**config.mk**
```make
export PLATFORM = asap7
export DESIGN_NAME = morph_edge_enhance_pipe
export DESIGN_NICKNAME = d
export VERILOG_FILES = /design/src/rtl/morph_pkg.sv /design/src/rtl/morph_edge_lane.sv /design/src/rtl/morph_edge_enhance_pipe.sv
export SDC_FILE = /design/constraint.sdc
export NUM_CORES = 1
export LEC_CHECK = 0
export ABC_AREA = 1
export BUFFER_PORTS_ARGS = -buffer_cell BUFx2_ASAP7_75t_R
export CORE_MARGIN = 0.75
export CORE_UTILIZATION = 55
export CORNER = WC
export CTS_CLUSTER_SIZE = 16
export DETAILED_ROUTE_END_ITERATION = 8
export GPL_TIMING_DRIVEN = 0
export PLACE_DENSITY = 0.76
export SLEW_MARGIN = 15
export SYNTH_ARGS = -nofsm -noshare
export SYNTH_HDL_FRONTEND = slang
export SYNTH_SLANG_ARGS = --single-unit
```
**constraint.sdc**
```tcl
# times in ps, capacitances in fF
create_clock -name clk -period 1220 [get_ports clk]
set_clock_uncertainty 20 [all_clocks]
set_input_delay 183 -clock clk [delete_from_list [all_inputs] [get_ports clk]]
set_output_delay 183 -clock clk [all_outputs]
set_load 1 [all_outputs]
```
**src/rtl/morph_pkg.sv**
```systemverilog
// Shared definitions for the morphological edge-enhance pipeline: mode encoding
// and the clamped-at-zero subtractor used for the dilate/erode residues.
package morph_pkg;

   typedef enum logic [1:0] {
      MODE_ENH  = 2'd0,
      MODE_GRAD = 2'd1,
      MODE_MAX  = 2'd2,
      MODE_BYP  = 2'd3
   } mode_e;

   // Wide enough for the largest supported pixel; callers resize in and out.
   localparam int unsigned ARITH_W = 16;

   function automatic logic [ARITH_W-1:0] sat_sub(input logic [ARITH_W-1:0] a,
                                                 input logic [ARITH_W-1:0] b);
      return (a > b) ? (a - b) : '0;
   endfunction

endpackage

```
**src/rtl/morph_edge_lane.sv**
```systemverilog
// Per-lane combinational edge arithmetic between S1 and S2: mode select,
// gain-shifted residue difference and clipping to the pixel range.
module morph_edge_lane
   import morph_pkg::*;
#(
   parameter int unsigned DATA_W = 8
) (
   input  logic [DATA_W-1:0] yd,
   input  logic [DATA_W-1:0] ye,
   input  logic [DATA_W-1:0] pixel,
   input  mode_e             mode,
   input  logic [2:0]        gain_sh,
   output logic [DATA_W-1:0] result,
   output logic              sat
);

   localparam int unsigned SW = DATA_W + 2;

   logic [DATA_W-1:0] emax;
   logic [DATA_W-1:0] emin;
   logic [DATA_W-1:0] diff;
   logic [SW-1:0]     sum;

   always_comb begin
      emax = (yd > ye) ? yd : ye;
      emin = (yd > ye) ? ye : yd;
      diff = emax - emin;
      sum  = '0;
      case (mode)
         MODE_ENH:  sum = SW'(yd) + SW'(ye) + SW'(diff >> gain_sh);
         MODE_GRAD: sum = SW'(yd) + SW'(ye);
         MODE_MAX:  sum = SW'(emax);
         MODE_BYP:  sum = SW'(pixel);
         default:   sum = '0;
      endcase
      sat    = (sum > SW'({DATA_W{1'b1}}));
      result = sat ? '1 : sum[DATA_W-1:0];
   end

endmodule

```
**src/rtl/morph_edge_enhance_pipe.sv**
```systemverilog
// Two-stage pipelined morphological edge enhancer with valid/ready flow control
// and per-frame saturation statistics. Define EDGE_THRESH_EN for binary thresholding.
module morph_edge_enhance_pipe
   import morph_pkg::*;
#(
   parameter int unsigned DATA_W = 8,
   parameter int unsigned LANES  = 1,
   parameter int unsigned CNT_W  = 16
) (
   input  logic                     clk,
   input  logic                     rst_n,
   input  logic                     in_valid,
   output logic                     in_ready,
   input  logic                     in_last,
   input  logic [LANES*DATA_W-1:0]  in_pixel,
   input  logic [LANES*DATA_W-1:0]  in_dilate,
   input  logic [LANES*DATA_W-1:0]  in_erode,
   input  logic [1:0]               cfg_mode,
   input  logic [2:0]               cfg_gain_sh,
`ifdef EDGE_THRESH_EN
   input  logic [DATA_W-1:0]        cfg_thresh,
`endif
   output logic                     out_valid,
   input  logic                     out_ready,
   output logic                     out_last,
   output logic [LANES*DATA_W-1:0]  out_edge,
   output logic [CNT_W-1:0]         sat_count,
   output logic                     sat_count_vld
);

   localparam int unsigned SC_W = $clog2(LANES + 1);

   logic                    adv;
   logic                    fire;

   logic                    s1_valid_q;
   logic                    s1_last_q;
   logic [LANES*DATA_W-1:0] s1_yd_q, s1_yd_d;
   logic [LANES*DATA_W-1:0] s1_ye_q, s1_ye_d;
   logic [LANES*DATA_W-1:0] s1_pix_q;
   mode_e                   s1_mode_q;
   logic [2:0]              s1_gain_q;
`ifdef EDGE_THRESH_EN
   logic [DATA_W-1:0]       s1_thresh_q;
`endif

   logic [LANES*DATA_W-1:0] lane_res;
   logic [LANES-1:0]        lane_sat;

   logic                    out_valid_q;
   logic                    out_last_q;
   logic [LANES*DATA_W-1:0] out_edge_q, out_edge_d;
   logic [SC_W-1:0]         nsat_q, nsat_d;

   logic [CNT_W-1:0]        cnt_q, cnt_d;
   logic [CNT_W:0]          cnt_sum;
   logic [CNT_W-1:0]        sat_count_q;
   logic                    sat_count_vld_q;

   // Both stages advance together so S1 bubbles are preserved under stall.
   assign adv       = !out_valid_q || out_ready;
   assign fire      = out_valid_q && out_ready;
   assign in_ready  = adv;

   assign out_valid     = out_valid_q;
   assign out_last      = out_last_q;
   assign out_edge      = out_edge_q;
   assign sat_count     = sat_count_q;
   assign sat_count_vld = sat_count_vld_q;

   always_comb begin
      s1_yd_d = '0;
      s1_ye_d = '0;
      for (int unsigned i = 0; i < LANES; i++) begin
         s1_yd_d[i*DATA_W +: DATA_W] = DATA_W'(sat_sub(ARITH_W'(in_dilate[i*DATA_W +: DATA_W]),
                                                       ARITH_W'(in_pixel[i*DATA_W +: DATA_W])));
         s1_ye_d[i*DATA_W +: DATA_W] = DATA_W'(sat_sub(ARITH_W'(in_pixel[i*DATA_W +: DATA_W]),
                                                       ARITH_W'(in_erode[i*DATA_W +: DATA_W])));
      end
   end

   for (genvar g = 0; g < LANES; g++) begin : g_lane
      morph_edge_lane #(.DATA_W(DATA_W)) u_lane (
         .yd      (s1_yd_q[g*DATA_W +: DATA_W]),
         .ye      (s1_ye_q[g*DATA_W +: DATA_W]),
         .pixel   (s1_pix_q[g*DATA_W +: DATA_W]),
         .mode    (s1_mode_q),
         .gain_sh (s1_gain_q),
         .result  (lane_res[g*DATA_W +: DATA_W]),
         .sat     (lane_sat[g])
      );
   end

   always_comb begin
      out_edge_d = lane_res;
      nsat_d     = '0;
      for (int unsigned i = 0; i < LANES; i++) begin
`ifdef EDGE_THRESH_EN
         if (s1_mode_q != MODE_BYP) begin
            out_edge_d[i*DATA_W +: DATA_W] =
               (lane_res[i*DATA_W +: DATA_W] >= s1_thresh_q) ? '1 : '0;
         end
`endif
         nsat_d = nsat_d + SC_W'(lane_sat[i]);
      end
   end

   always_ff @(posedge clk or negedge rst_n) begin
      if (!rst_n) begin
         s1_valid_q  <= 1'b0;
         s1_last_q   <= 1'b0;
         s1_yd_q     <= '0;
         s1_ye_q     <= '0;
         s1_pix_q    <= '0;
         s1_mode_q   <= MODE_ENH;
         s1_gain_q   <= '0;
`ifdef EDGE_THRESH_EN
         s1_thresh_q <= '0;
`endif
         out_valid_q <= 1'b0;
         out_last_q  <= 1'b0;
         out_edge_q  <= '0;
         nsat_q      <= '0;
      end else if (adv) begin
         s1_valid_q  <= in_valid;
         s1_last_q   <= in_valid && in_last;
         s1_yd_q     <= s1_yd_d;
         s1_ye_q     <= s1_ye_d;
         s1_pix_q    <= in_pixel;
         s1_mode_q   <= mode_e'(cfg_mode);
         s1_gain_q   <= cfg_gain_sh;
`ifdef EDGE_THRESH_EN
         s1_thresh_q <= cfg_thresh;
`endif
         out_valid_q <= s1_valid_q;
         out_last_q  <= s1_valid_q && s1_last_q;
         out_edge_q  <= out_edge_d;
         nsat_q      <= s1_valid_q ? nsat_d : '0;
      end
   end

   // Running total clips at all-ones rather than wrapping.
   always_comb begin
      cnt_sum = (CNT_W+1)'(cnt_q) + (CNT_W+1)'(nsat_q);
      cnt_d   = cnt_sum[CNT_W] ? '1 : cnt_sum[CNT_W-1:0];
   end

   always_ff @(posedge clk or negedge rst_n) begin
      if (!rst_n) begin
         cnt_q           <= '0;
         sat_count_q     <= '0;
         sat_count_vld_q <= 1'b0;
      end else begin
         sat_count_vld_q <= 1'b0;
         if (fire) begin
            if (out_last_q) begin
               sat_count_q     <= cnt_d;
               sat_count_vld_q <= 1'b1;
               cnt_q           <= '0;
            end else begin
               cnt_q <= cnt_d;
            end
         end
      end
   end

endmodule

```
==> results.toml, run 1 <==
[critical_path]
critPathArrivalTime_ps = 1226
cp-end-kind = "flop"
cp.required_ps = 1287
crit_fanout = 10
path_common_cell = "OAI21x1"
crit_slowest_cell = "DFFASRHQNx1"
critPathMaxStageDelay_ps = 140
crit_type = "flop to flop"
worstSetupStartpointType = "flop"

[synthesis]
synth_area_um2 = 95.88
synth_warnings = 1
synth_cell_type_count = 34
async_flop_share = 1.000
synth.yosys.seq_area_share = 0.2965
syn_inst = 802
ys_ff_latch = 75
synth_ff_type = "DFFASRHQNx1"
synth_area_per_cell_um2 = 0.1195

[cells_and_area]
final_common_cell = "INVx1"
area_growth_pct = 13.56
final_core_util = 0.6376
final_cell_area_um2 = 108.9
final_cell_mix = "INVx1 (142), BUFx2 (99), NOR2x1 (81)"
fin_nets = 997
drive_above_1_share = 0.2576
antenna_cells = 0
num-fill-cells = 1029

[placed_design]
place_congestion = 0.5937
postPlaceCellArea_um2 = 107.0
hpwl_mm = 1.552
port_buffers = 61

[global_route]
grt_pass1_wl_mm = 3.050
grt_max_degree = 35
grt_overflow = 0
grtUsageTotal = 0.1106
grt_pass1_vias = 6487

[status]
status = "finished, final reports clean"

[power]
p_clk_frac = 0.105
total_power_w = 0.0003486
seqPwrFrac = 0.229
internal-power_w = 0.0001772
switching_power_w = 0.0001704
switching_share = 0.4887
p_comb_frac = 0.666
leakage_nw = 1034
vdd_drop_max_v = 0.001061
pwr_density_cell_nw_per_um2 = 3201

[cts]
tritoncts = "done"
cts_resized = 0
clockRootBuffer = "BUFx4"
post-cts-setup-buffers = 0
ctsLongestPathBuffers = 2
clk-insertion-delay-late_ps = 97
cts.htree.levels = 3
cts_made_buffers = 9
cts.reportedPaths.clkPinSlew_ps = 44
hold_buffers = 0
cts.sinks = 75

[timing]
grt_setup_unrepaired = "false"
tns_ps = 0
min_period_ps = 1160
tightestPinTransition_ps = 217.3
max_freq_mhz = 862.2
final-setup-viol-count = 0
slew_headroom = 0.3211
fin_crit_sh = 0.9507
finalHoldViolCount = 0
drv_slew = 0

[floorplanning]
ios = 62
die-height_um = 14.70
core_area_um2 = 170.8
core.rowCount = 48
die_area_um2 = 216.2
start_util = 0.5615
die_w_um = 14.70

[min_path]
hold_class = "flop to flop"

[route]
drt-vias-per-instance = 6.692
ant_nets = 0
dr_total_vias = 7033
wl_m3_um = 901
first_pass_iters = 4
drt-total-wl_mm = 1.858
first_iter_violations = 163
wl_m2_um = 752
post_drt_wl_per_cell_um = 1.768
wl_m4_um = 163
route.detailed.drc = 0

[job]
cap_viol_max_count = 0
worst max-delay path: cells and delay by family, from the launching register on:
kind            cells  cell delay (ps)
buf+inv             2               63
xor+xnor            1               84
fa+ha+maj           1               58
flops               1              140
compound gates     11              363
simple gates       11              415
cell usage after synthesis (3+ instances only):
library cell / number / area [µm²]
XNOR2x2: 14 / 2.245
AO21x1: 53 / 4.636
NOR2x1: 81 / 7.086
INVx2: 7 / 0.4082
OR4x1: 5 / 0.5103
XOR2x2: 20 / 3.208
OAI22x1: 11 / 1.604
BUFx2: 39 / 2.843
OA21x2: 30 / 3.062
FAx1: 13 / 2.654
OR3x1: 10 / 0.8748
NAND2x1: 73 / 6.386
AND3x1: 27 / 2.362
OAI21x1: 47 / 5.482
DFFASRHQNx1: 75 / 28.43
OR2x2: 3 / 0.2624
NAND3x1: 6 / 0.9623
NAND2x2: 7 / 1.021
OA211x2: 3 / 0.3499
AND2x2: 35 / 3.062
AO22x1: 5 / 0.6561
AO32x1: 21 / 2.449
NOR2x2: 5 / 0.7290
INVx1: 142 / 6.211
AOI21x1: 58 / 6.765
cell type report:
class / instances / area [µm²] / area share
sequential: 75 / 28.43 / 0.2611
tap: 96 / 2.799 / 0.02571
buffer: 42 / 3.222 / 0.02959
multi-input combinational: 535 / 57.56 / 0.5287
inverter: 149 / 6.619 / 0.06079
clock buffer: 9 / 0.9185 / 0.008436
tie: 75 / 3.281 / 0.03013
clock inverter: 7 / 0.9331 / 0.008570
timing repair buffer: 63 / 5.118 / 0.04700
per-layer routing:
metal | share of wire | vias to the layer above | track usage
M1 | - | 2771 | -
M2 | 0.40 | 3858 | 0.2779
M3 | 0.48 | 364 | 0.2186
M4 | 0.088 | 40 | 0.01943
M5 | 0.022 | 0 | 0.02419
M6 | 0 | 0 | 0
M7 | 0 | - | 0
metrics by stage:
step                hold WS, ps  setup WS (ps)  std cells
finish                    61.48          60.15       1051
detailed placement        62.59          78.67       1035
global route              62.70          26.32       1051
floorplan                 59.93          176.1        876
global placement          62.00          87.21       1033
CTS                       61.64          68.98       1051
registers in the layout (all words and copies together) (netlist names):
signal / flops
out_edge: 8
out_valid: 1
nsat_q: 1
s1_yd_q: 8
s1_last_q: 1
cnt_q: 16
s1_gain_q: 3
s1_mode_q: 2
s1_pix_q: 8
s1_valid_q: 1
sat_count: 16
out_last: 1
s1_ye_q: 8
sat_count_vld: 1
power by group through the flow:
stage | logic (W) | clock network (W) | registers (W)
finish | 0.000232 | 0.0000365 | 0.0000799
global placement | 0.000229 | 0 | 0.0000812
CTS | 0.000232 | 0.0000369 | 0.0000799
floorplan | 0.000199 | 0 | 0.0000794
global route | 0.000245 | 0.0000388 | 0.0000811
detailed placement | 0.000232 | 0 | 0.0000814
cells by family (layout without fill, tap and decap cells):
kind of cell,count (synthesis),count (layout),share of synthesized area
AOI/OAI and AO/OA,233,233,0.2690
xor gates and xnor gates,34,34,0.05687
adders and majority gates,14,14,0.02905
buffers and inverters,191,270,0.1026
DFF,75,75,0.2965
other,1,75,0.0004562
and+or+nand+nor,254,254,0.2454
final timing paths:
| path | start | to | slack [ps] | cells past startpoint |
|---|---|---|---|---|
| max in group asynchronous | rst_n | s1_yd_q[2]$_DFFE_PN0P_ | 1024 | 2 |
| hold / removal | cnt_q[9]$_DFFE_PN0P_ | cnt_q[9]$_DFFE_PN0P_ | 61 | 1 |
| setup reg to reg | s1_yd_q[4]$_DFFE_PN0P_ | out_edge[3]$_DFFE_PN0P_ | 60 | 26 |
| setup / recovery | s1_yd_q[4]$_DFFE_PN0P_ | out_edge[3]$_DFFE_PN0P_ | 60 | 26 |
| hold reg to reg | cnt_q[9]$_DFFE_PN0P_ | cnt_q[9]$_DFFE_PN0P_ | 61 | 1 |
| min in group asynchronous | rst_n | s1_gain_q[2]$_DFFE_PN0P_ | 68 | 1 |
No activity file was read; power rests on OpenSTA's default activity.
==> run 2: changes to the inputs <==
--- a/config.mk
+++ b/config.mk
@@ -7,13 +7,14 @@
 export LEC_CHECK = 0
 export ABC_AREA = 1
 export BUFFER_PORTS_ARGS = -buffer_cell BUFx2_ASAP7_75t_R
+export CORE_ASPECT_RATIO = 1.2
 export CORE_MARGIN = 0.75
 export CORE_UTILIZATION = 55
 export CORNER = WC
 export CTS_CLUSTER_SIZE = 16
 export DETAILED_ROUTE_END_ITERATION = 8
 export GPL_TIMING_DRIVEN = 0
-export PLACE_DENSITY = 0.76
+export PLACE_DENSITY = 0.82
 export SLEW_MARGIN = 15
 export SYNTH_ARGS = -nofsm -noshare
 export SYNTH_HDL_FRONTEND = slang
==> results.toml, run 2 (synthesized netlist as in run 1, its figures left out) <==
[status]
status = "finished, final reports clean"

[power]
vdd_drop_max_v = 0.0008042
leakage_nw = 1034
pwr_density_cell_nw_per_um2 = 3198

[cts]
ctsLongestPathBuffers = 2
cts.htree.levels = 3
cts_resized = 0
clockRootBuffer = "BUFx4"
tritoncts = "done"
cts_made_buffers = 9
clk-insertion-delay-late_ps = 96
cts.sinks = 75
cts.reportedPaths.clkPinSlew_ps = 42
post-cts-setup-buffers = 0
hold_buffers = 0

[min_path]
worstHoldEndpoint = "cnt_q[10]$_DFFE_PN0P_"
hold_class = "flop to flop"
hp-start = "cnt_q[10]$_DFFE_PN0P_"
whs_path_depth = 1

[floorplanning]
ios = 62
die_w_um = 13.55
start_util = 0.5564
core_area_um2 = 172.3
core.rowCount = 53
die_area_um2 = 216.3
die-height_um = 15.96

[cells_and_area]
multi_input_area_um2 = 57.56
antenna_cells = 0
num-fill-cells = 980
fin_nets = 997
seq_area_um2 = 28.43
final_core_util = 0.6348
drive_above_1_share = 0.2576
final_common_cell = "INVx1"
final_cell_mix = "INVx1 (142), BUFx2 (99), NOR2x1 (81)"
area_growth_pct = 14.10

[timing]
tns_ps = 0
final-setup-viol-count = 0
drv_slew = 0
tightestPinTransition_ps = 245.5
slew_headroom = 0.2329
grt_setup_unrepaired = "false"
finalHoldViolCount = 0
max_freq_mhz = 878.9
min_period_ps = 1138
fin_crit_sh = 0.9326

[placed_design]
port_buffers = 61
hpwl_mm = 1.616
place_congestion = 0.5565

[critical_path]
cp.required_ps = 1291
r2r-start = "s1_yd_q[4]$_DFFE_PN0P_"
cpLargestDelayFamily = "compound AO/OA/AOI/OAI gates"
startpoint = "s1_yd_q[4]$_DFFE_PN0P_"
worstReg2RegEnd = "out_edge[3]$_DFFE_PN0P_"
rrSetupSlack_ps = 82
path_buf_inv = 2
critPathMaxStageDelay_ps = 136
crit_type = "flop to flop"
worstSetupStartpointType = "flop"
reg2reg_depth = 26
critPathArrivalTime_ps = 1208
path_common_cell = "AOI21x1"
crit_slowest_cell = "DFFASRHQNx1"
cp-end-kind = "flop"
crit_fanout = 10

[route]
ant_nets = 0
dr_total_vias = 7056
drt-vias-per-instance = 6.650
post_drt_wl_per_cell_um = 1.822
drt-total-wl_mm = 1.933
route.detailed.drc = 0
first_pass_iters = 4
first_iter_violations = 77

[job]
cap_viol_max_count = 0

[global_route]
grt_max_degree = 31
grt_pass1_vias = 6738
grt_overflow = 0
grt_pass1_wl_mm = 3.176
grtUsageTotal = 0.1139
[run 2: power by group]
group	total (W)	switching, W	internal, W	leakage [nW]
Combinational	0.000233	0.000136	0.0000961	846
Sequential	0.0000796	0.0000118	0.0000677	161
Clock	0.0000375	0.0000239	0.0000135	27.2
Total	0.000350	0.000171	0.000177	1030
[run 2: final cells by class]
cell class / instances / share of cell area
repair buffers: 63 / 0.04678
clock inverters: 7 / 0.01053
inverters: 149 / 0.06051
plain buffers: 42 / 0.02945
clock buffers: 9 / 0.008397
multi-input cells: 535 / 0.5262
flip-flops and latches: 75 / 0.2599
well taps: 106 / 0.02826
tie cells: 75 / 0.02999
[run 2: worst max path at each step]
stage	slack, ps	to	cells after the start
floorplan	176	out_edge[3]$_DFFE_PN0P_	26
finish	82	out_edge[3]$_DFFE_PN0P_	26
CTS	80	out_edge[3]$_DFFE_PN0P_	26
global route	30	out_edge[3]$_DFFE_PN0P_	26
detailed placement	85	out_edge[6]$_DFFE_PN0P_	26
global placement	94	out_edge[3]$_DFFE_PN0P_	26
[run 2: layer usage]
layer	part of all wire	track usage	routed length, µm
M3	0.59	0.2744	1131
M6	0	0	0
M2	0.32	0.2291	628
M4	0.069	0.01890	134
M5	0.019	0.02273	37
M7	0	0	0
[run 2: through the flow]
stage               std cells  worst slack [ps]  instance area, µm²  hold slack (ps)  total power (W)
CTS                      1061             80.48               109.4            64.16        0.0003505
finish                   1061             82.19               109.4            64.35        0.0003498
floorplan                 876             176.1               99.11            59.93        0.0002784
detailed placement       1045             85.24               107.3            63.35        0.0003137
global placement         1043             94.40               106.7            62.01        0.0003107
global route             1061             29.98               109.4            67.01        0.0003657
==> run 3: changes to the inputs <==
--- a/config.mk
+++ b/config.mk
@@ -14,7 +14,7 @@
 export CTS_CLUSTER_SIZE = 16
 export DETAILED_ROUTE_END_ITERATION = 8
 export GPL_TIMING_DRIVEN = 0
-export PLACE_DENSITY = 0.82
+export PLACE_DENSITY_LB_ADDON = 0.3
 export SLEW_MARGIN = 15
 export SYNTH_ARGS = -nofsm -noshare
 export SYNTH_HDL_FRONTEND = slang
==> results.toml, run 3 (synthesized netlist as in run 1, its figures left out) <==
[cts]
tritoncts = "done"
cts_resized = 0
ctsLongestPathBuffers = 2
cts.htree.levels = 3
clk-insertion-delay-late_ps = 95
cts.reportedPaths.clkPinSlew_ps = 43
clockRootBuffer = "BUFx4"
hold_buffers = 0
cts.sinks = 75
cts_made_buffers = 9
post-cts-setup-buffers = 0

[route]
first_iter_violations = 105
wl_m2_um = 641
ant_nets = 0
wl_m4_um = 114
first_pass_iters = 4
route.detailed.drc = 0
drt-total-wl_mm = 1.938
post_drt_wl_per_cell_um = 1.827
wl_m3_mm = 1.145
drt-vias-per-instance = 6.642
dr_total_vias = 7047

[min_path]
hold_class = "flop to flop"

[timing]
hold-worst-slack_ps = 61.21
grt_setup_unrepaired = "false"
fin_crit_sh = 0.9500
min_period_ps = 1159
drv_slew = 0
tns_ps = 0
tightestPinTransition_ps = 249.9
finalHoldViolCount = 0
final-setup-viol-count = 0
slew_headroom = 0.2192
max_freq_mhz = 862.8

[critical_path]
critPathArrivalTime_ps = 1227
cp.required_ps = 1288
cpLargestDelayFamily = "simple AND/OR/NAND/NOR gates"
crit_fanout = 10
critPathMaxStageDelay_ps = 137
cp-end-kind = "flop"
path_buf_inv = 2
rrSetupSlack_ps = 61
crit_type = "flop to flop"
crit_slowest_cell = "DFFASRHQNx1"
path_common_cell = "NAND2x1"
worstSetupStartpointType = "flop"

[status]
status = "finished, final reports clean"

[global_route]
grt_pass1_vias = 6590
grt_overflow = 0
top_usage_layer = "M3"
grt_pass1_wl_mm = 3.107
grt_max_degree = 35
m4_usage = 0.01628
grtUsageTotal = 0.1122
grtUsagem2 = 0.2276
m3_usage = 0.2710

[power]
vdd_drop_max_v = 0.0008251
leakage_nw = 1033
total_power_w = 0.0003491
pwr_density_cell_nw_per_um2 = 3199

[placed_design]
place_congestion = 0.5412
port_buffers = 61
hpwl_mm = 1.612
placedCellCount = 1045

[floorplanning]
die-height_um = 15.96
die_area_um2 = 216.3
core.rowCount = 53
core_area_um2 = 172.3
start_util = 0.5564
die_w_um = 13.55
ios = 62

[cells_and_area]
area_growth_pct = 13.82
fin_nets = 997
instances_no_fill = 1061
final_cell_mix = "INVx1 (142), BUFx2 (99), NOR2x1 (81)"
antenna_cells = 0
final_common_cell = "INVx1"
drive_above_1_share = 0.2576

[job]
cap_viol_max_count = 0
[run 3: layout make-up]
type,instances,area (µm²)
Buffer,42,3.222
Clock buffer,9,0.9185
Clock inverter,7,0.9477
Multi-Input combinational cell,535,57.56
Tie cell,75,3.281
Timing Repair Buffer,63,5.059
Sequential cell,75,28.43
Fill cell,961,63.19
Tap cell,106,3.091
Inverter,149,6.619
[run 3: worst paths after layout]
path	cells after the start	to	startpoint
min	1	cnt_q[9]$_DFFE_PN0P_	cnt_q[9]$_DFFE_PN0P_
min in group asynchronous	1	sat_count_vld$_DFF_PN0_	rst_n
min reg2reg	1	cnt_q[9]$_DFFE_PN0P_	cnt_q[9]$_DFFE_PN0P_
max reg2reg	26	out_edge[5]$_DFFE_PN0P_	s1_yd_q[4]$_DFFE_PN0P_
max in group asynchronous	3	s1_gain_q[0]$_DFFE_PN0P_	rst_n
max	26	out_edge[5]$_DFFE_PN0P_	s1_yd_q[4]$_DFFE_PN0P_
[run 3: where the power goes]
group | leakage, nW | total (W) | internal (W) | switching (W)
sequential | 161 | 0.0000795 | 0.0000677 | 0.0000116
clock | 27.5 | 0.0000365 | 0.0000135 | 0.0000229
combinational | 844 | 0.000233 | 0.0000960 | 0.000136
[run 3: stage by stage]
| stage | cell area (µm²) | util | worst slack, ps |
|---|---|---|---|
| 2_1_floorplan | 99.11 | - | 176.1 |
| 5_1_grt | 109.1 | 0.6333 | 25.91 |
| 3_5_place_dp | 107.3 | 0.6225 | 73.54 |
| 6_report | 109.1 | 0.6333 | 60.96 |
| 3_3_place_gp | 106.7 | 0.6189 | 82.17 |
| 4_1_cts | 109.1 | 0.6333 | 70.80 |
[run 3: layer usage]
metal,part of all wire,vias to the layer above
M5,0.020,0
M6,0,0
M7,0,-
M3,0.59,317
M1,-,2772
M4,0.059,59
M2,0.33,3899
